$ cat src/rtl/spi_reg_pkg.sv
// rtl/spi_reg_pkg.sv - shared types and constants for the SPI register-access responder
package spi_reg_pkg;

  localparam int SPI_ADDR_W       = 8;
  localparam int SPI_DATA_W       = 16;
  localparam int SPI_DUMMY_CYCLES = 8;
  localparam int SPI_SYNC_STAGES  = 2;

  localparam int READ_FLAG_BIT = SPI_ADDR_W - 1;

  // Writing this register address clears the sticky frame error.
  localparam logic [6:0] ERR_CLR_ADDR = 7'h7F;

  typedef enum logic [2:0] {
    ST_IDLE,
    ST_ADDR,
    ST_DUMMY,
    ST_DATA,
    ST_DONE
  } state_t;

  function automatic int max3(input int a, input int b, input int c);
    int m;
    m = (a > b) ? a : b;
    return (m > c) ? m : c;
  endfunction

endpackage

$ cat src/rtl/spi_reg_slave_if.sv
// rtl/spi_reg_slave_if.sv - SPI pad and register-bus signal bundle
interface spi_reg_slave_if #(
  parameter int ADDR_W = spi_reg_pkg::SPI_ADDR_W,
  parameter int DATA_W = spi_reg_pkg::SPI_DATA_W
);

  logic              spi_clk;
  logic              spi_cs_n;
  logic              spi_mosi;
  logic              spi_miso;
  logic [ADDR_W-2:0] bus_addr;
  logic [DATA_W-1:0] bus_wdata;
  logic              bus_we;
  logic              bus_re;
  logic [DATA_W-1:0] bus_rdata;
  logic              bus_rvalid;
  logic              frame_err;

  modport slave (
    input  spi_clk, spi_cs_n, spi_mosi, bus_rdata, bus_rvalid,
    output spi_miso, bus_addr, bus_wdata, bus_we, bus_re, frame_err
  );

  modport master (
    output spi_clk, spi_cs_n, spi_mosi, bus_rdata, bus_rvalid,
    input  spi_miso, bus_addr, bus_wdata, bus_we, bus_re, frame_err
  );

endinterface

$ cat src/rtl/spi_sync_edge.sv
// rtl/spi_sync_edge.sv - multi-flop synchronizer with single-cycle rise/fall pulses
module spi_sync_edge #(
  parameter int STAGES = 2
) (
  input  logic clk,
  input  logic rst_n,
  input  logic d_i,
  output logic rise_o,
  output logic fall_o
);

  logic [STAGES-1:0] sync_q;
  logic              prev_q;

  always_ff @(posedge clk or negedge rst_n) begin
    if (!rst_n) begin
      sync_q <= '0;
      prev_q <= 1'b0;
    end else begin
      sync_q <= {sync_q[STAGES-2:0], d_i};
      prev_q <= sync_q[STAGES-1];
    end
  end

  assign rise_o = sync_q[STAGES-1] & ~prev_q;
  assign fall_o = ~sync_q[STAGES-1] & prev_q;

endmodule

$ cat src/rtl/spi_reg_slave.sv
// rtl/spi_reg_slave.sv - SPI register-access responder bridging SCK frames onto the register bus
// Optional address echo on spi_miso during the address phase: define SPI_REG_ADDR_ECHO_EN.
module spi_reg_slave
  import spi_reg_pkg::*;
#(
  parameter int ADDR_W       = SPI_ADDR_W,
  parameter int DATA_W       = SPI_DATA_W,
  parameter int DUMMY_CYCLES = SPI_DUMMY_CYCLES,
  parameter int SYNC_STAGES  = SPI_SYNC_STAGES
) (
  input logic            sys_clk,
  input logic            sys_rst_n,
  spi_reg_slave_if.slave bus
);

  localparam int CNT_W = $clog2(max3(ADDR_W, DUMMY_CYCLES, DATA_W) + 1);

  logic                   sck_rise;
  logic                   sck_fall_unused;
  logic [SYNC_STAGES-1:0] cs_sync_q;
  logic [SYNC_STAGES-1:0] mosi_sync_q;
  logic                   cs_n_s;
  logic                   mosi_s;

  state_t            state_q;
  logic [CNT_W-1:0]  cnt_q;
  logic [ADDR_W-1:0] addr_sr_q;
  logic [DATA_W-1:0] rx_sr_q;
  logic [DATA_W-1:0] tx_sr_q;
  logic              is_read_q;
  logic              rvalid_seen_q;
  logic              we_pend_q;
  logic              miso_q;
  logic [ADDR_W-2:0] bus_addr_q;
  logic [DATA_W-1:0] bus_wdata_q;
  logic              bus_we_q;
  logic              bus_re_q;
  logic              frame_err_q;
`ifdef SPI_REG_ADDR_ECHO_EN
  logic [ADDR_W-1:0] last_addr_q;
  logic [ADDR_W-1:0] echo_sr_q;
`endif

  logic [ADDR_W-1:0] addr_shift_d;
  logic [DATA_W-1:0] rx_shift_d;

  spi_sync_edge #(.STAGES(SYNC_STAGES)) u_sck_sync (
    .clk    (sys_clk),
    .rst_n  (sys_rst_n),
    .d_i    (bus.spi_clk),
    .rise_o (sck_rise),
    .fall_o (sck_fall_unused)
  );

  // cs_n resets high so a held-low pad cannot start a frame mid-reset.
  always_ff @(posedge sys_clk or negedge sys_rst_n) begin
    if (!sys_rst_n) begin
      cs_sync_q   <= '1;
      mosi_sync_q <= '0;
    end else begin
      cs_sync_q   <= {cs_sync_q[SYNC_STAGES-2:0], bus.spi_cs_n};
      mosi_sync_q <= {mosi_sync_q[SYNC_STAGES-2:0], bus.spi_mosi};
    end
  end

  assign cs_n_s       = cs_sync_q[SYNC_STAGES-1];
  assign mosi_s       = mosi_sync_q[SYNC_STAGES-1];
  assign addr_shift_d = {addr_sr_q[ADDR_W-2:0], mosi_s};
  assign rx_shift_d   = {rx_sr_q[DATA_W-2:0], mosi_s};

  always_ff @(posedge sys_clk or negedge sys_rst_n) begin
    if (!sys_rst_n) begin
      state_q       <= ST_IDLE;
      cnt_q         <= '0;
      addr_sr_q     <= '0;
      rx_sr_q       <= '0;
      tx_sr_q       <= '0;
      is_read_q     <= 1'b0;
      rvalid_seen_q <= 1'b0;
      we_pend_q     <= 1'b0;
      miso_q        <= 1'b0;
      bus_addr_q    <= '0;
      bus_wdata_q   <= '0;
      bus_we_q      <= 1'b0;
      bus_re_q      <= 1'b0;
      frame_err_q   <= 1'b0;
`ifdef SPI_REG_ADDR_ECHO_EN
      last_addr_q   <= '0;
      echo_sr_q     <= '0;
`endif
    end else begin
      bus_re_q  <= 1'b0;
      bus_we_q  <= we_pend_q;
      we_pend_q <= 1'b0;
      if (we_pend_q && (bus_addr_q == (ADDR_W-1)'(ERR_CLR_ADDR))) begin
        frame_err_q <= 1'b0;
      end

      if (cs_n_s) begin
        // Deselect mid-frame aborts it; an issued bus_re is not recalled.
        if (state_q inside {ST_ADDR, ST_DUMMY, ST_DATA}) begin
          frame_err_q <= 1'b1;
        end
        state_q <= ST_IDLE;
        miso_q  <= 1'b0;
      end else begin
        case (state_q)
          ST_IDLE: begin
            state_q       <= ST_ADDR;
            cnt_q         <= '0;
            tx_sr_q       <= '0;
            is_read_q     <= 1'b0;
            rvalid_seen_q <= 1'b0;
`ifdef SPI_REG_ADDR_ECHO_EN
            echo_sr_q     <= last_addr_q;
`endif
          end

          ST_ADDR: begin
            if (sck_rise) begin
              addr_sr_q <= addr_shift_d;
              cnt_q     <= cnt_q + 1'b1;
`ifdef SPI_REG_ADDR_ECHO_EN
              miso_q    <= echo_sr_q[ADDR_W-1];
              echo_sr_q <= {echo_sr_q[ADDR_W-2:0], 1'b0};
`else
              miso_q    <= 1'b0;
`endif
              if (cnt_q == CNT_W'(ADDR_W - 1)) begin
                bus_addr_q <= addr_shift_d[ADDR_W-2:0];
                is_read_q  <= addr_shift_d[ADDR_W-1];
                bus_re_q   <= addr_shift_d[ADDR_W-1];
                cnt_q      <= '0;
                state_q    <= ST_DUMMY;
              end
            end
          end

          ST_DUMMY: begin
            if (bus.bus_rvalid && is_read_q && !rvalid_seen_q) begin
              tx_sr_q       <= bus.bus_rdata;
              rvalid_seen_q <= 1'b1;
            end
            if (sck_rise) begin
              miso_q <= 1'b0;
              cnt_q  <= cnt_q + 1'b1;
              if (cnt_q == CNT_W'(DUMMY_CYCLES - 1)) begin
                cnt_q   <= '0;
                state_q <= ST_DATA;
                // Read latency budget exhausted: answer zeros and flag it.
                if (is_read_q && !rvalid_seen_q && !bus.bus_rvalid) begin
                  tx_sr_q     <= '0;
                  frame_err_q <= 1'b1;
                end
              end
            end
          end

          ST_DATA: begin
            if (sck_rise) begin
              rx_sr_q <= rx_shift_d;
              miso_q  <= tx_sr_q[DATA_W-1];
              tx_sr_q <= {tx_sr_q[DATA_W-2:0], 1'b0};
              cnt_q   <= cnt_q + 1'b1;
              if (cnt_q == CNT_W'(DATA_W - 1)) begin
                cnt_q   <= '0;
                state_q <= ST_DONE;
`ifdef SPI_REG_ADDR_ECHO_EN
                last_addr_q <= addr_sr_q;
`endif
                if (!is_read_q) begin
                  bus_wdata_q <= rx_shift_d;
                  we_pend_q   <= 1'b1;
                end
              end
            end
          end

          ST_DONE: begin
            state_q <= ST_DONE;
          end

          default: begin
            state_q <= ST_IDLE;
          end
        endcase
      end
    end
  end

  assign bus.spi_miso  = miso_q;
  assign bus.bus_addr  = bus_addr_q;
  assign bus.bus_wdata = bus_wdata_q;
  assign bus.bus_we    = bus_we_q;
  assign bus.bus_re    = bus_re_q;
  assign bus.frame_err = frame_err_q;

endmodule
$ cat src/flat_wrapper.sv
// flat-port wrapper written by rule: the top's interface ports become plain ports
module spi_reg_slave_flat import spi_reg_pkg::*;
#(
  parameter int ADDR_W       = SPI_ADDR_W,
  parameter int DATA_W       = SPI_DATA_W,
  parameter int DUMMY_CYCLES = SPI_DUMMY_CYCLES,
  parameter int SYNC_STAGES  = SPI_SYNC_STAGES
)
  (sys_clk, sys_rst_n, bus_spi_clk, bus_spi_cs_n, bus_spi_mosi, bus_bus_rdata, bus_bus_rvalid, bus_spi_miso, bus_bus_addr, bus_bus_wdata, bus_bus_we, bus_bus_re, bus_frame_err);
  spi_reg_slave_if #(.ADDR_W(ADDR_W), .DATA_W(DATA_W)) bus_i ();
  input logic sys_clk;
  input logic sys_rst_n;
  input wire logic [$bits(bus_i.spi_clk)-1:0] bus_spi_clk;
  input wire logic [$bits(bus_i.spi_cs_n)-1:0] bus_spi_cs_n;
  input wire logic [$bits(bus_i.spi_mosi)-1:0] bus_spi_mosi;
  input wire logic [$bits(bus_i.bus_rdata)-1:0] bus_bus_rdata;
  input wire logic [$bits(bus_i.bus_rvalid)-1:0] bus_bus_rvalid;
  output wire logic [$bits(bus_i.spi_miso)-1:0] bus_spi_miso;
  output wire logic [$bits(bus_i.bus_addr)-1:0] bus_bus_addr;
  output wire logic [$bits(bus_i.bus_wdata)-1:0] bus_bus_wdata;
  output wire logic [$bits(bus_i.bus_we)-1:0] bus_bus_we;
  output wire logic [$bits(bus_i.bus_re)-1:0] bus_bus_re;
  output wire logic [$bits(bus_i.frame_err)-1:0] bus_frame_err;
  assign bus_i.spi_clk = bus_spi_clk;
  assign bus_i.spi_cs_n = bus_spi_cs_n;
  assign bus_i.spi_mosi = bus_spi_mosi;
  assign bus_i.bus_rdata = bus_bus_rdata;
  assign bus_i.bus_rvalid = bus_bus_rvalid;
  assign bus_spi_miso = bus_i.spi_miso;
  assign bus_bus_addr = bus_i.bus_addr;
  assign bus_bus_wdata = bus_i.bus_wdata;
  assign bus_bus_we = bus_i.bus_we;
  assign bus_bus_re = bus_i.bus_re;
  assign bus_frame_err = bus_i.frame_err;
  spi_reg_slave #(.ADDR_W(ADDR_W), .DATA_W(DATA_W), .DUMMY_CYCLES(DUMMY_CYCLES), .SYNC_STAGES(SYNC_STAGES)) u_core (.sys_clk(sys_clk), .sys_rst_n(sys_rst_n), .bus(bus_i));
endmodule
$ cat config.mk
export PLATFORM = asap7
export DESIGN_NAME = spi_reg_slave_flat
export DESIGN_NICKNAME = d
export VERILOG_FILES = /design/src/rtl/spi_reg_pkg.sv /design/src/rtl/spi_reg_slave_if.sv /design/src/rtl/spi_sync_edge.sv /design/src/rtl/spi_reg_slave.sv /design/src/flat_wrapper.sv
export SDC_FILE = /design/constraint.sdc
export NUM_CORES = 1
export LEC_CHECK = 0
export BUFFER_PORTS_ARGS = -buffer_cell BUFx2_ASAP7_75t_R
export CELL_PAD_IN_SITES_DETAIL_PLACEMENT = 1
export CELL_PAD_IN_SITES_GLOBAL_PLACEMENT = 2
export CORE_AREA = 1 1 13.8 14
export CORNER = BC
export CTS_CLUSTER_SIZE = 25
export DETAILED_ROUTE_END_ITERATION = 8
export DIE_AREA = 0 0 14.8 15
export PLACE_DENSITY_LB_ADDON = 0.1
export SLEW_MARGIN = 20
export SYNTH_ARGS = -nofsm -noshare
export SYNTH_HDL_FRONTEND = slang
export SYNTH_HIERARCHICAL = 1
export SYNTH_MINIMUM_KEEP_SIZE = 0
export SYNTH_SLANG_ARGS = --single-unit
$ cat constraint.sdc
# times in ps, capacitances in fF
create_clock -name sys_clk -period 190 [get_ports sys_clk]
set_input_delay 28.5 -clock sys_clk [delete_from_list [all_inputs] [get_ports sys_clk]]
set_output_delay 28.5 -clock sys_clk [all_outputs]
set_load 2 [all_outputs]
==> run metrics, run 1 <==
outcome=finished with violations; failing checks=negative setup slack; initial drt markers=69; Final ANT Viol Nets=0; number of fillers in the final layout=about 1,000; syn_area_per_cell=~0.16 µm²; Core Footprint=162 µm²; Final period util=1.05; DRC=0; Port Buffers=48; fin crit period=approximately 200 ps; number of global-route vias before repair=3,669; # rows=47; CP arrival=245 ps; max cap viols=0; synthesis warning total=34; Detailed Routing Iterations Pass 1=2; clock buffer count from CTS=9; P per Cell Area=16,900 nW/µm²; Root Buffer=BUFx4; post-DP HPWL=747 µm; WS Path Type=flip-flop to flip-flop; H-Tree Depth=3; Syn-to-layout area delta=27.0%; Max Root-Sink Buffers=2; Worst Skew=2.97 ps; Clock Sinks=83; Cell Area, Synth=56.3 µm²; worst min path class=primary input to flip-flop; final hold viol count=0; Data required, critical path=roughly 240 ps; R2R depth=7; Cells on Worst Hold Path=3; maximum VDD drop=between 3 and 4 mV; Die ar.=222 µm²; first-pass GRT wire length=between 1.5 and 2 mm; R2R Path End=u_core/tx_sr_q[0]$_DFFE_PN0P_; wire per inst=roughly 1.8 µm; clk slew on worst S/H paths=20 ps; worst reg-to-reg setup slack=-10 ps; GP Congestion=0.531; Die H=15 µm; # diodes=0; Final WS setup=-9.54 ps; RSZ-0062 raised after global routing=true; Cells after Synth=between 300 and 400; worst-skew pair later-pin latency=~48 ps; vias per cell=roughly 6.0; largest net degree at the start of global routing=51; worst r2r src=u_core/u_sck_sync/sync_q[1]$_DFF_PN0_; io pins=between 40 and 50; Max Clk Rate=approximately 5000 MHz; fraction of layout cells with a size suffix above 1=0.376; min-delay src=bus_bus_rdata[11]; DR vias=3,802; CTS tree=done; CP Capture Type=flip-flop; max-slew violations=0; nets@finish=about 550; hold worst-path end=u_core/tx_sr_q[11]$_DFFE_PN0P_; Worst slew margin=0.714; Starting Density=0.348; Startpoint Class=flip-flop; post-place setup slack=-16.6 ps; grt total ovfl=0; P_leak=36.9 nW; die width=14.8 µm; final setup violation count=43; Hold Slack=roughly 2.9 ps; GRT Total Usage=0.0637; actual slew at the worst max-slew pin=91.6 ps; Crit Path Max Fanout=8; Post-Route WL=1.11 mm
repair_timing:
action | 4_1_cts | 5_1_grt
gates resized for setup | 4 | 10
hold endpoints to repair | 9 | 6
setup buffers | 0 | 1
pin swaps | 4 | 4
gates cloned | 2 | 2
hold buffers | 13 | 6
endpoints found under the setup margin | 43 | 47
through the flow:
step                      cells   util  TNS, ps  cell area [µm²]  power [mW]
final                       631  0.442     -268             71.5        1.20
after global routing        631  0.442     -488             71.5        1.25
after CTS                   622  0.435     -359             70.4        1.21
after detailed placement    591  0.417     -323             67.4       0.775
after global placement      591  0.417     -311             67.4       0.771
after floorplan             439      -     -550             59.9       0.710
worst max-delay path by stage:
| stage | startpoint | endpoint | slack, ps | cells after the start |
|---|---|---|---|---|
| detailed placement | u_core/u_sck_sync/sync_q[1]$_DFF_PN0_ | u_core/tx_sr_q[0]$_DFFE_PN0P_ | -17 | 7 |
| finish | u_core/u_sck_sync/sync_q[1]$_DFF_PN0_ | u_core/tx_sr_q[0]$_DFFE_PN0P_ | -10 | 7 |
| global route | u_core/u_sck_sync/sync_q[1]$_DFF_PN0_ | u_core/tx_sr_q[0]$_DFFE_PN0P_ | -15 | 7 |
| CTS | u_core/u_sck_sync/sync_q[1]$_DFF_PN0_ | u_core/tx_sr_q[0]$_DFFE_PN0P_ | -11 | 7 |
| floorplan | u_core/u_sck_sync/sync_q[1]$_DFF_PN0_ | u_core/tx_sr_q[12]$_DFFE_PN0P_ | -24 | 9 |
| global placement | u_core/u_sck_sync/sync_q[1]$_DFF_PN0_ | u_core/tx_sr_q[0]$_DFFE_PN0P_ | -15 | 7 |
critical path: stages (launching register included):
cell and delay [ps]:
DFFASRHQNx1 49, INVx4 8, AND2x4 15, NAND2x2 5, OR5x1 32, OR4x1 33
AO21x2 27, AO32x1 25
flip-flops by register name (all words and copies together) (netlist names), 2 cells and up:
signal	flops
u_core/addr_sr_q	7
u_core/bus.bus_addr	7
u_core/bus.bus_wdata	16
u_core/cnt_q	5
u_core/cs_sync_q	2
u_core/mosi_sync_q	2
u_core/rx_sr_q	15
u_core/state_q	3
u_core/tx_sr_q	16
u_core/u_sck_sync/sync_q	2
power breakdown:
| part | total [mW] | leakage, nW | switching (mW) | internal (mW) |
|---|---|---|---|---|
| registers | 0.514 | 8.59 | 0.0487 | 0.465 |
| logic | 0.260 | 26.9 | 0.145 | 0.115 |
| clock network | 0.432 | 1.36 | 0.231 | 0.200 |
layer usage:
layer	share of wire	routed length [µm]	vias to the layer above	global-route usage
M1	-	-	1458	-
M3	0.48	533	130	0.121
M6	0	0	0	0
M5	0.037	41	0	0.0273
M2	0.43	480	2178	0.147
M7	0	0	-	0
M4	0.051	57	36	0.0180
layout make-up:
class / instances / area (µm²) / share of cell area
Tap cell: 94 / 2.74 / 0.0384
Timing Repair Buffer: 101 / 8.53 / 0.119
Multi-Input combinational cell: 194 / 20.6 / 0.289
Clock buffer: 13 / 1.52 / 0.0212
Tie cell: 83 / 3.63 / 0.0508
Inverter: 60 / 2.68 / 0.0375
Sequential cell: 83 / 31.5 / 0.440
Clock inverter: 3 / 0.248 / 0.00347
layout by cell type, fill, tap and decap left out, types with 3 or more instances in the layout:
master	count
OA21x2	25
AO21x1	4
BUFx6f	11
AND3x1	8
TIEHIx1	83
AO22x1	5
BUFx2	68
INVx1	58
AO32x1	19
AO22x2	10
AND4x1	3
NAND2x1	29
BUFx3	22
BUFx8	3
NOR2x1	5
BUFx4	9
DFFASRHQNx1	83
XNOR2x2	4
OR5x1	4
AND2x2	31
OAI21x1	3
AOI21x1	23
No activity file was read; power rests on OpenSTA's default activity.
==> run 2, diff against run 1 <==
CORE_AREA = 1 1 14.1 14.3   (was 1 1 13.8 14)
DIE_AREA = 0 0 15.1 15.3   (was 0 0 14.8 15)
SYNTH_HIERARCHICAL = default   (was 1)
SYNTH_MINIMUM_KEEP_SIZE = default   (was 0)
==> run 2 against run 1 <==
The flow now finishes without violations. Register-to-register slack gained 12 ps. Non-clock buffer count down 7. Critical path depth decreased by 2. Critical path type unchanged. Die area is 4.1% higher. Sequential power up 3%.
==> run metrics, run 2 <==
outcome=finished, final reports clean (was finished with violations); H-Tree Depth=3 (unchanged); DR vias=4,019 (was 3,802); CP Capture Type=flip-flop (unchanged); Data required, critical path=225 ps (was 236 ps); Finished Cell Area=73.5 µm² (was 71.5 µm²); Crit. Startpoint=u_core.cnt_q[2]$_DFFE_PN0P_ (was u_core/u_sck_sync/sync_q[1]$_DFF_PN0_); Placed Instances=618 (was 591); clk slew on worst S/H paths=18 ps (was 20 ps); register area share after synthesis=0.535; # diodes=0 (unchanged); maximum VDD drop=4.90 mV (was 3.84 mV); max cap viols=0 (unchanged); Starting Density=0.347 (was 0.348); Worst path max stage delay=52 ps (was 49 ps); top post-synthesis cells by count=DFFASRHQNx1, INVx1, AOI21x1, AND2x2, NAND2x1; first-pass GRT wire length=1.98 mm (was 1.79 mm); Final ANT Viol Nets=0 (unchanged); simple-gate share of the synthesized area=0.185; P per Cell Area=18,000 nW/µm² (was 16,900 nW/µm²); R2R depth=5 (was 7); post-DP HPWL=880 µm (was 747 µm); worst-skew pair later-pin latency=48 ps (about the same); xor and xnor area share after synthesis=0.00818; wire length on M4=69 µm (was 57 µm); DR WL M3=630 µm (was 533 µm); WS Path Type=flip-flop to flip-flop (unchanged); RSZ-0062 raised after global routing=true (unchanged); worst reg-to-reg setup slack=2 ps (was -10 ps); worst-path cell chain=NOR3x2 -> AND3x4 -> BUFx3 -> NAND2x1 -> OA21x2 (was INVx4 -> AND2x4 -> NAND2x2 -> OR5x1 -> OR4x1 -> AO21x2 -> AO32x1); actual slew at the worst max-slew pin=102 ps (was 91.6 ps); final hold viol count=0 (unchanged); nets@finish=573 (was 554); Max Root-Sink Buffers=2 (unchanged); Clock Sinks=83 (unchanged); syn_area_per_cell=0.154 µm² (was 0.157 µm²); area leader, netlist=DFFASRHQNx1; Top FF cell, synth=DFFASRHQNx1; Critical-path top delay cell=DFFASRHQNx1 (unchanged); Detailed Routing Iterations Pass 1=4 (was 2); initial drt markers=93 (was 69); synthesis warning total=1 (was 34); Crit Path Max Fanout=14 (was 8); DRC=0 (unchanged); adder-cell share of the synthesized area=0.00223; number of global-route vias before repair=3,918 (was 3,669); Root Buffer=BUFx4 (unchanged); Post-Route WL=1.23 mm (was 1.11 mm); placed inst area=70.1 µm² (was 67.4 µm²); fraction of layout cells with a size suffix above 1=0.322 (was 0.376); final setup violation count=0 (was 43); die width=15.1 µm (was 14.8 µm); Compound-Gate Fraction of Synth Area=0.192; GRT Total Usage=0.0685 (was 0.0637); Die H=15.3 µm (was 15 µm); post-place setup slack=-2.60 ps (was -16.6 ps); number of synthesized register bits=between 80 and 90; R2R Path End=u_core.bus.bus_addr[6]$_DFFE_PN0P_ (was u_core/tx_sr_q[0]$_DFFE_PN0P_); P_leak=36.1 nW (was 36.9 nW); grt total ovfl=0 (unchanged); wire per inst=1.89 µm (was 1.76 µm); GP Congestion=0.553 (was 0.531); top-count cell post-synth=DFFASRHQNx1; number of fillers in the final layout=1,060 (was 1,043); Non-Filler Instances=652 (was 631); Syn-to-layout area delta=25.0% (was 27.0%); Final WS setup=2.33 ps (was -9.54 ps); Cells after Synth=382 (was 358); Die ar.=231 µm² (was 222 µm²); clock buffer count from CTS=9 (unchanged); CP Capture Point=u_core.bus.bus_addr[6]$_DFFE_PN0P_ (was u_core/tx_sr_q[0]$_DFFE_PN0P_); worst min path class=primary input to asynchronous set/reset pin (was primary input to flip-flop); Final period util=0.988 (was 1.05); worst r2r src=u_core.cnt_q[2]$_DFFE_PN0P_ (was u_core/u_sck_sync/sync_q[1]$_DFF_PN0_); Cell Area, Synth=58.8 µm² (was 56.3 µm²); Post-synth ARST share=1.00; fin crit period=188 ps (was 200 ps); commonest non-fill, non-tap cells in the layout=DFFASRHQNx1, TIEHIx1, BUFx2, INVx1, AOI21x1 (was DFFASRHQNx1, TIEHIx1, BUFx2, INVx1, AND2x2); top post-synthesis cells by area=DFFASRHQNx1, AOI21x1, AND2x2; Max Clk Rate=5330 MHz (was 5010 MHz); Worst slew margin=0.680 (was 0.714); Port Buffers=48 (unchanged); M2 WL=498 µm (was 480 µm); CTS tree=done (unchanged); distinct cell type count after synthesis=36; Worst Skew=3.01 ps (was 2.97 ps); Core Footprint=169 µm² (was 162 µm²); max-slew violations=0 (unchanged); # rows=48 (was 47); io pins=49 (unchanged); largest net degree at the start of global routing=54 (was 51); CP arrival=223 ps (was 245 ps); largest family of logic cells by synthesized area=compound AO/OA/AOI/OAI gates; vias per cell=6.16 (was 6.03); Startpoint Class=flip-flop (unchanged); share of the synthesized area in the top cell type=0.535
-- run 2: how the worst min path moves through the flow --
stage / startpoint / to / slack, ps / depth (start not counted)
6_report: sys_rst_n / u_core.addr_sr_q[6]$_DFFE_PN0P_ / 1 / 2
3_3_place_gp: bus_spi_clk / u_core.u_sck_sync.sync_q[0]$_DFF_PN0_ / 30 / 1
4_1_cts: bus_spi_mosi / u_core.mosi_sync_q[0]$_DFF_PN0_ / 0.3 / 3
5_1_grt: sys_rst_n / u_core.addr_sr_q[6]$_DFFE_PN0P_ / 0.3 / 2
2_1_floorplan: sys_rst_n / u_core.cs_sync_q[0]$_DFF_PN1_ / 3 / 0
3_5_place_dp: bus_spi_clk / u_core.u_sck_sync.sync_q[0]$_DFF_PN0_ / 30 / 1
-- run 2: cells by family (layout without fill, tap and decap cells) --
family / after synthesis / count (layout)
buf+inv: 81 / 172
compound gates: 99 / 99
fa+ha+maj: 1 / 1
other cells: 1 / 83
flops: 83 / 83
xor+xnor: 3 / 3
simple gates: 114 / 115
-- run 2: through the flow --
stage / total power [mW] / utilization / TNS (ps) / hold WS, ps
floorplan: 0.808 / - / -81.1 / 2.71
global placement: 0.884 / 0.414 / 0 / 29.6
detailed placement: 0.886 / 0.414 / -28.1 / 29.6
CTS: 1.33 / 0.431 / -2.18 / 0.251
global route: 1.38 / 0.434 / -11.2 / 0.338
finish: 1.33 / 0.434 / 0 / 1.24
-- run 2: final cells by class --
cell class                 instances  area (µm²)  area share
sequential                        83        31.5       0.428
inverter                          62        2.74      0.0373
tap                               96        2.80      0.0381
multi-input combinational        218        23.1       0.314
tie                               83        3.63      0.0494
clock buffer                      15        1.62      0.0220
clock inverter                     1      0.0729    0.000991
timing repair buffer              94        8.14       0.111
-- run 2: timing repair --
item | 4_1_cts | 5_1_grt
gates resized for setup | 1 | 7
hold endpoints to repair | 19 | 1
gates cloned | 1 | 0
setup buffers | 3 | 2
pin swaps | 2 | 3
hold buffers | 11 | 1
endpoints found under the setup margin | 33 | 40
-- run 2: worst max-delay path: cells and delay by family, from the launching register on --
family	cells	cell delay (ps)
AO/OA/AOI/OAI	1	24
buffers and inverters	1	20
flip-flops	1	52
AND/OR/NAND/NOR	3	75
-- run 2: per-layer routing --
metal / up-vias / global-route usage / share of wire
M7: - / 0 / 0
M6: 0 / 0 / 0
M5: 0 / 0.0254 / 0.027
M4: 34 / 0.0186 / 0.056
M3: 140 / 0.140 / 0.51
M2: 2325 / 0.151 / 0.40
M1: 1520 / - / -
-- run 2: report_power, final --
group          switching (mW)  internal [mW]
Sequential             0.0498          0.481
Clock                   0.220          0.201
Combinational           0.207          0.167
==> run 3, diff against run 2 <==
REMOVE_ABC_BUFFERS = 1   (was default)
==> run 3 against run 2 <==
Count of clock-buffer cells in the layout shrank 2. Clock skew down 0.15 ps. Wire length fell by 3.2%. Die area did not move. Global-route usage decreased by 0.33 points. Utilization rose by 0.31 points.
==> run metrics, run 3 (same netlist as run 2, synthesis figures left out) <==
outcome=finished, final reports clean (unchanged); Worst Skew=2.86 ps (was 3.01 ps); GRT Total Usage=0.0653 (was 0.0685); CTS tree=done (unchanged); Syn-to-layout area delta=25.9% (was 25.0%); final hold viol count=0 (unchanged); commonest non-fill, non-tap cells in the layout=DFFASRHQNx1, TIEHIx1, BUFx2, INVx1, AOI21x1 (unchanged); worst-skew pair later-pin latency=48 ps (about the same); maximum VDD drop=4.11 mV (was 4.90 mV); largest net degree at the start of global routing=32 (was 54); Core Footprint=169 µm² (unchanged); Starting Density=0.347 (unchanged); die width=15.1 µm (unchanged); clock buffer count from CTS=9 (unchanged); Final ANT Viol Nets=0 (unchanged); max-slew violations=0 (unchanged); nets@finish=579 (was 573); first-pass GRT wire length=1.90 mm (was 1.98 mm); Placed Instances=620 (was 618); number of global-route vias before repair=3,857 (was 3,918); Data required, critical path=225 ps (about the same); post-DP HPWL=841 µm (was 880 µm); GP Congestion=0.527 (was 0.553); Max Root-Sink Buffers=2 (unchanged); Worst slew margin=0.770 (was 0.680); max cap viols=0 (unchanged); clk slew on worst S/H paths=19 ps (was 18 ps); vias per cell=6.05 (was 6.16); io pins=49 (unchanged); placed inst area=70.3 µm² (was 70.1 µm²); wire per inst=1.81 µm (was 1.89 µm); Die ar.=231 µm² (unchanged); Port Buffers=48 (unchanged); P per Cell Area=18,300 nW/µm² (was 18,000 nW/µm²); Detailed Routing Iterations Pass 1=3 (was 4); Max Clk Rate=5390 MHz (was 5330 MHz); final setup violation count=0 (unchanged); fraction of layout cells with a size suffix above 1=0.327 (was 0.322); initial drt markers=86 (was 93); Root Buffer=BUFx4 (unchanged); Clock Sinks=83 (unchanged); CP arrival=221 ps (was 223 ps); Startpoint Class=flip-flop (unchanged); grt total ovfl=0 (unchanged); Setup TNS Final=0 ps (unchanged); # diodes=0 (unchanged); RSZ-0062 raised after global routing=false (was true); CP Capture Type=flip-flop (unchanged); actual slew at the worst max-slew pin=73.7 ps (was 102 ps); WS Path Type=flip-flop to flip-flop (unchanged); fin crit period=186 ps (was 188 ps); Die H=15.3 µm (unchanged); Post-Route WL=1.19 mm (was 1.23 mm); worst reg-to-reg setup slack=4 ps (was 2 ps); H-Tree Depth=3 (unchanged); Final period util=0.977 (was 0.988); DR vias=3,983 (was 4,019); Finished Cell Area=74.1 µm² (was 73.5 µm²); Crit Path Max Fanout=14 (unchanged); Non-Filler Instances=658 (was 652); P_leak=37.0 nW (was 36.1 nW); worst min path class=primary input to flip-flop (was primary input to asynchronous set/reset pin); DRC=0 (unchanged); # rows=48 (unchanged)
[run 3: layout make-up]
| type | instances | area [µm²] |
|---|---|---|
| clock buffer | 13 | 1.57 |
| clock inverter | 3 | 0.233 |
| fill | 1083 | 95.3 |
| inverter | 62 | 2.73 |
| multi-input combinational | 218 | 23.0 |
| sequential | 83 | 31.5 |
| tap | 96 | 2.80 |
| tie | 83 | 3.63 |
| timing repair buffer | 100 | 8.62 |
[run 3: power by group]
part	leakage (nW)	switching [mW]	internal, mW
clock network	1.42	0.231	0.211
logic	27.0	0.205	0.180
registers	8.60	0.0482	0.480
[run 3: metal layers]
| layer | track usage | wire length, µm |
|---|---|---|
| M3 | 0.124 | 565 |
| M2 | 0.152 | 527 |
| M7 | 0 | 0 |
| M6 | 0 | 0 |
| M4 | 0.0192 | 59 |
| M5 | 0.0254 | 39 |
[run 3: final timing paths]
kind,start,end,cells past startpoint
max,u_core.cs_sync_q[1]$_DFF_PN1_,u_core.bus.bus_addr[6]$_DFFE_PN0P_,6
min,bus_bus_rdata[12],u_core.tx_sr_q[12]$_DFFE_PN0P_,4
max reg2reg,u_core.cs_sync_q[1]$_DFF_PN1_,u_core.bus.bus_addr[6]$_DFFE_PN0P_,6
min reg2reg,u_core.u_sck_sync.sync_q[0]$_DFF_PN0_,u_core.u_sck_sync.sync_q[1]$_DFF_PN0_,1
max in group asynchronous,sys_rst_n,u_core.rx_sr_q[13]$_DFFE_PN0P_,4
min in group asynchronous,sys_rst_n,u_core.tx_sr_q[14]$_DFFE_PN0P_,3
[run 3: per-stage QoR]
step	power [mW]	setup slack (ps)	hold WS, ps	utilization
after floorplan	0.779	-60.9	2.71	-
after global placement	0.906	4.78	29.5	0.415
after detailed placement	0.908	4.43	29.6	0.415
after CTS	1.35	0.566	3.47	0.431
after global routing	1.40	0.0282	3.00	0.437
final	1.36	4.33	5.11	0.437
[run 3: critical path, cell delays in order, from the launching register on]
cell         delay, ps
DFFASRHQNx1         51
BUFx3               20
AND2x4              15
AND4x2              33
BUFx6f              20
AO21x1              15
OA21x2              15
[run 3: repair_timing]
item | CTS | global route
setup buffers | 0 | 8
endpoints found under the setup margin | 0 | 35
hold endpoints to repair | 18 | 0
resized for setup | 0 | 6
hold buffers | 13 | 0
